[src/rtl/carry_skip_adder_pipe.sv]
// Pipelined carry-skip adder/subtractor with valid/ready handshakes; one operand slice per stage.
// Optional CSA_OVF_EN adds a registered signed-overflow output (ovf) aligned with sum.
module carry_skip_adder_pipe #(
  parameter int unsigned WIDTH  = 32,
  parameter int unsigned BLOCK  = 4,
  parameter int unsigned STAGES = 2
) (
  input  logic             clk,
  input  logic             rst,
  input  logic             in_valid,
  output logic             in_ready,
  input  logic [WIDTH-1:0] a,
  input  logic [WIDTH-1:0] b,
  input  logic             cin,
  input  logic             sub,
  output logic             out_valid,
  input  logic             out_ready,
  output logic [WIDTH-1:0] sum,
  output logic             cout
`ifdef CSA_OVF_EN
  ,
  output logic             ovf
`endif
);

  localparam int unsigned SLICE = WIDTH / STAGES;
  localparam int unsigned NBLK  = SLICE / BLOCK;

  if (((WIDTH % STAGES) != 0) || ((SLICE % BLOCK) != 0)) begin : g_cfg_err
    $error("carry_skip_adder_pipe: WIDTH must split into STAGES slices of whole BLOCKs");
  end

  logic [WIDTH-1:0] a_q [STAGES];
  logic [WIDTH-1:0] b_q [STAGES];
  logic [WIDTH-1:0] s_q [STAGES];
  logic [WIDTH-1:0] a_d [STAGES];
  logic [WIDTH-1:0] b_d [STAGES];
  logic [WIDTH-1:0] s_d [STAGES];
  logic [STAGES-1:0] v_q, v_d, c_q, c_d;

  // Stage inputs: stage 0 sees the (inverted-for-subtract) ports, later stages the previous register.
  logic [WIDTH-1:0] a_x [STAGES];
  logic [WIDTH-1:0] b_x [STAGES];
  logic [WIDTH-1:0] s_x [STAGES];
  logic [STAGES-1:0] v_x, c_x;

  logic stall;

  assign a_x[0] = a;
  assign b_x[0] = sub ? ~b : b;
  assign s_x[0] = '0;
  assign c_x[0] = sub | cin;
  assign v_x[0] = in_valid;

  for (genvar k = 1; k < STAGES; k++) begin : g_link
    assign a_x[k] = a_q[k-1];
    assign b_x[k] = b_q[k-1];
    assign s_x[k] = s_q[k-1];
    assign c_x[k] = c_q[k-1];
    assign v_x[k] = v_q[k-1];
  end

  assign stall     = v_q[STAGES-1] & ~out_ready;
  assign in_ready  = ~stall;
  assign out_valid = v_q[STAGES-1];
  assign sum       = s_q[STAGES-1];
  assign cout      = c_q[STAGES-1];

`ifdef CSA_OVF_EN
  logic ovf_q, ovf_d;
  assign ovf = ovf_q;
`endif

  always_comb begin
    logic        ci, rip, bcin, prop, p, cmsb;
    int unsigned idx;
    ci   = 1'b0;
    rip  = 1'b0;
    bcin = 1'b0;
    prop = 1'b0;
    p    = 1'b0;
    cmsb = 1'b0;
    idx  = 0;
    for (int unsigned k = 0; k < STAGES; k++) begin
      s_d[k] = s_x[k];
      a_d[k] = a_x[k];
      b_d[k] = b_x[k];
      v_d[k] = v_x[k];
      ci     = c_x[k];
      for (int unsigned blk = 0; blk < NBLK; blk++) begin
        bcin = ci;
        rip  = ci;
        prop = 1'b1;
        for (int unsigned j = 0; j < BLOCK; j++) begin
          idx = k * SLICE + blk * BLOCK + j;
          p   = a_x[k][idx] ^ b_x[k][idx];
          if (idx == WIDTH - 1) cmsb = rip;
          s_d[k][idx] = p ^ rip;
          rip  = (a_x[k][idx] & b_x[k][idx]) | (p & rip);
          prop = prop & p;
        end
        // Skip path: a fully propagating block passes its carry-in straight through.
        ci = prop ? bcin : rip;
      end
      c_d[k] = ci;
    end
`ifdef CSA_OVF_EN
    ovf_d = cmsb ^ c_d[STAGES-1];
`endif
  end

  always_ff @(posedge clk or posedge rst) begin
    if (rst) begin
      v_q <= '0;
      c_q <= '0;
      a_q <= '{default: '0};
      b_q <= '{default: '0};
      s_q <= '{default: '0};
`ifdef CSA_OVF_EN
      ovf_q <= 1'b0;
`endif
    end else if (!stall) begin
      v_q <= v_d;
      c_q <= c_d;
      a_q <= a_d;
      b_q <= b_d;
      s_q <= s_d;
`ifdef CSA_OVF_EN
      ovf_q <= ovf_d;
`endif
    end
  end

endmodule

[config.mk]
export PLATFORM = ihp-sg13g2
export DESIGN_NAME = carry_skip_adder_pipe
export DESIGN_NICKNAME = d
export VERILOG_FILES = /design/src/rtl/carry_skip_adder_pipe.sv
export SDC_FILE = /design/constraint.sdc
export NUM_CORES = 1
export LEC_CHECK = 0
export ABC_AREA = 1
export BUFFER_PORTS_ARGS = -buffer_cell sg13g2_buf_2
export CORE_ASPECT_RATIO = 1.1
export CORE_MARGIN = 25
export CORE_UTILIZATION = 40
export CTS_CLUSTER_DIAMETER = 40
export DETAILED_ROUTE_END_ITERATION = 7
export GPL_TIMING_DRIVEN = 0
export SLEW_MARGIN = 20
export SYNTH_ARGS = -nofsm -noshare
export SYNTH_HDL_FRONTEND = slang
export SYNTH_SLANG_ARGS = --single-unit
[constraint.sdc]
create_clock -name clk -period 5.9 [get_ports clk]
set_input_delay 0.59 -clock clk [delete_from_list [all_inputs] [get_ports clk]]
set_output_delay 0.59 -clock clk [all_outputs]
set_load 0.05 [all_outputs]
==> metrics.md <==
| Metric | Value |
|---|---|
| Status | finished with violations |
| Failing checks | fanout limit |
| Worst Hold Class | register to register |
| CTS sink cnt | 84 |
| Area leader, netlist | dfrbpq_1 |
| Gate Count Post-Synth | 442 |
| Fin crit share | 0.404 |
| Final net count | 665 |
| DRT antenna net count | 0 |
| Most frequent cell after synthesis | dfrbpq_1 |
| Setup-failing EPs final | 0 |
| Routed vias/inst | 5.20 |
| Final min period | 2.38 ns |
| Global Route Usage Sum | 0.0617 |
| Top post-synthesis cells by area | dfrbpq_1 (51%), xnor2_1 (9.0%), xor2_1 (7.7%) |
| Root Buffer | buf_8 |
| Core region area | 0.0199 mm2 |
| Largest net degree at the start of global routing | 17 |
| N_diodes | 0 |
| Total power | 2160 uW |
| Post-synth net total | 512 |
| P_leak | 0.679 uW |
| PostCTS Resize Cnt | 0 |
| CTS tree | done |
| Relative slew slack | 0.884 |
| Fraction of layout instances using a drive strength above 1 | 0.288 |
| CTS clk-pin slew, worst paths | 0.03 ns |
| Syn Std Cell Area | 0.00808 mm2 |
| Cell Area, Placed | 0.00924 mm2 |
| IO Count | 105 |
| DRT Metal2 WL | 8.73 mm |
| Die ar. | 0.0369 mm2 |
| Cts bufs inserted | 17 |
| Power per cell area | 214 mW/mm2 |
| Post-route DRC | 0 |
| MaxCap Viol Count | 0 |
| Vias in the first global route | 3623 |
| First-pass GRT wire length | 24.9 mm |
| Final Max Tran Viols | 0 |
| Setup TNS | 0 ns |
| IO buf count | 103 |
| Crit end category | register |
| Synth unique cells | 20 |
| Layout area overhead | 24.4% |
| Gpl congestion | 0.541 |
| Crit start category | input pin |
| Htree depth | 4 |
| Primary FF master, synth | dfrbpq_1 |
| Hpwl dp | 13.3 mm |
| Seq cells post-synth | 84 |
| Clk Latency, worst-skew pair | 0.29 ns |
| DR vias | 3145 |
| Synth cell count leaders | dfrbpq_1 (84), nand2_1 (58), xnor2_1 (50) |
| Well-tap cell count | 0 |
| Fillers | 1164 |
| Crit Path Class | input pin to register |
| Initial antenna violation count | 0 |
| Setup Skew | 0.00249 ns |
| Slew @ Worst Pin | 0.290 ns |
| CP dominant cell by count | nand2_2 |
| Largest fanout on the critical path | 8 |
| CTS Hold Bufs | 0 |
| Synth Warn # | 1 |
| Routed wire per std cell | 26.8 um |
| Maximum vdd ir drop | 1.76 mV |
| Die Span Y | 199 um |
| Final Cell Area | 0.0101 mm2 |
| Gr ovfl total | 0 |
| Avg Cell Area, Syn | 18.3 um2 |
| CTS Buffer Depth | 2 |
| Starting DRT DRC Count | 103 |
| Post-Layout Cell Count | 605 |
| TritonRoute pass-1 iters | 4 |
| Critical-path top delay cell | buf_1 |
| Post-CTS Setup Inserts | 0 |
| Top-area cell type share of the netlist area | 0.510 |
| Fmax | 420 MHz |
| Final Hold Fails | 0 |
| Initial core utilization | 0.406 |
| Worst path required time | 6.08 ns |
| Cell total after placement | 576 |
| Die X | 185 um |
| Metal4 wire length | 34 um |
| Final Util | 0.505 |
| Slowest stage delay, CP | 0.22 ns |
| Register area share after synthesis | 0.510 |
| Max-fanout violation count | 1 |
| Routed wl Metal3 | 7.44 mm |
| Row cnt | 39 |
| Worst EP arrival | 2.56 ns |
| Routed WL | 16.2 mm |
| RSZ-0062 raised after global routing | no |
## final cells by class
| cell class | instances | area [um2] | share of cell area |
|---|---|---|---|
| Clock inverter | 12 | 65.3 | 0.00650 |
| Inverter | 12 | 70.8 | 0.00704 |
| Timing Repair Buffer | 134 | 1160 | 0.115 |
| Buffer | 19 | 221 | 0.0220 |
| Multi-Input combinational cell | 327 | 3670 | 0.365 |
| Clock buffer | 17 | 749 | 0.0746 |
| Sequential cell | 84 | 4120 | 0.409 |
## per-stage QoR
stage	setup WS [ns]	hold WS, ns
2_1_floorplan	3.46	0.266
3_3_place_gp	3.03	0.285
3_5_place_dp	3.20	0.286
4_1_cts	3.51	0.294
5_1_grt	3.30	0.312
6_report	3.52	0.294
## routing by layer
metal | track usage | part of all wire | up-vias
Metal5 | 0 | 0 | -
Metal4 | 0 | 0.0021 | 0
Metal3 | 0.105 | 0.46 | 6
Metal2 | 0.146 | 0.54 | 1341
Metal1 | - | - | 1798
## placed cells by master (no fill, tap or decap), drive strengths merged
cell type,n
nand2b,1
nor2b,3
dfrbpq,84
o21ai,19
a21oi,35
inv,24
buf,170
xnor2,50
or2,1
mux2,30
nand3,4
nand2,104
xor2,43
nor2,35
a22oi,2
## where the power goes
part           internal [uW]  total (uW)  switching (uW)
combinational            199         533             334
sequential               969        1030            57.0
clock                    411         596             184
total                   1580        2160             575
## worst max-delay path, delay by kind of cell
| kind | cells | cell delay, ns |
|---|---|---|
| AND/OR/NAND/NOR | 25 | 1.26 |
| buffers and inverters | 3 | 0.38 |
| XOR/XNOR | 2 | 0.33 |
## sequential cells by signal, indices dropped and copies added (netlist names)
signal,count
sum,32
v_q,2
s_d,16
c_q,2
a_d,16
b_d,16
## cell families (layout without fill, tap and decap cells)
family	count (synthesis)	in the layout	share of synthesized area
buffers and inverters	31	194	0.0362
flip-flops	84	84	0.510
multiplexers	30	30	0.0674
AND/OR/NAND/NOR	148	148	0.156
XOR/XNOR	93	93	0.167
AO/OA/AOI/OAI	56	56	0.0640
## path summary, 6_finish.rpt
path	cells after the start	end	slack [ns]	startpoint
max in group asynchronous	5	s_d[2]$_DFFE_PP0N_	4.54	rst
worst min-delay path	2	s_d[15]$_DFFE_PP0N_	0.29	s_d[15]$_DFFE_PP0N_
worst max register to register	34	sum[31]$_DFFE_PP0N_	3.56	b_d[16]$_DFFE_PP0N_
worst min register to register	2	s_d[15]$_DFFE_PP0N_	0.29	s_d[15]$_DFFE_PP0N_
min in group asynchronous	3	sum[21]$_DFFE_PP0N_	0.74	rst
worst max-delay path	30	s_d[15]$_DFFE_PP0N_	3.52	sub
Power figures use the tool's default switching activity.
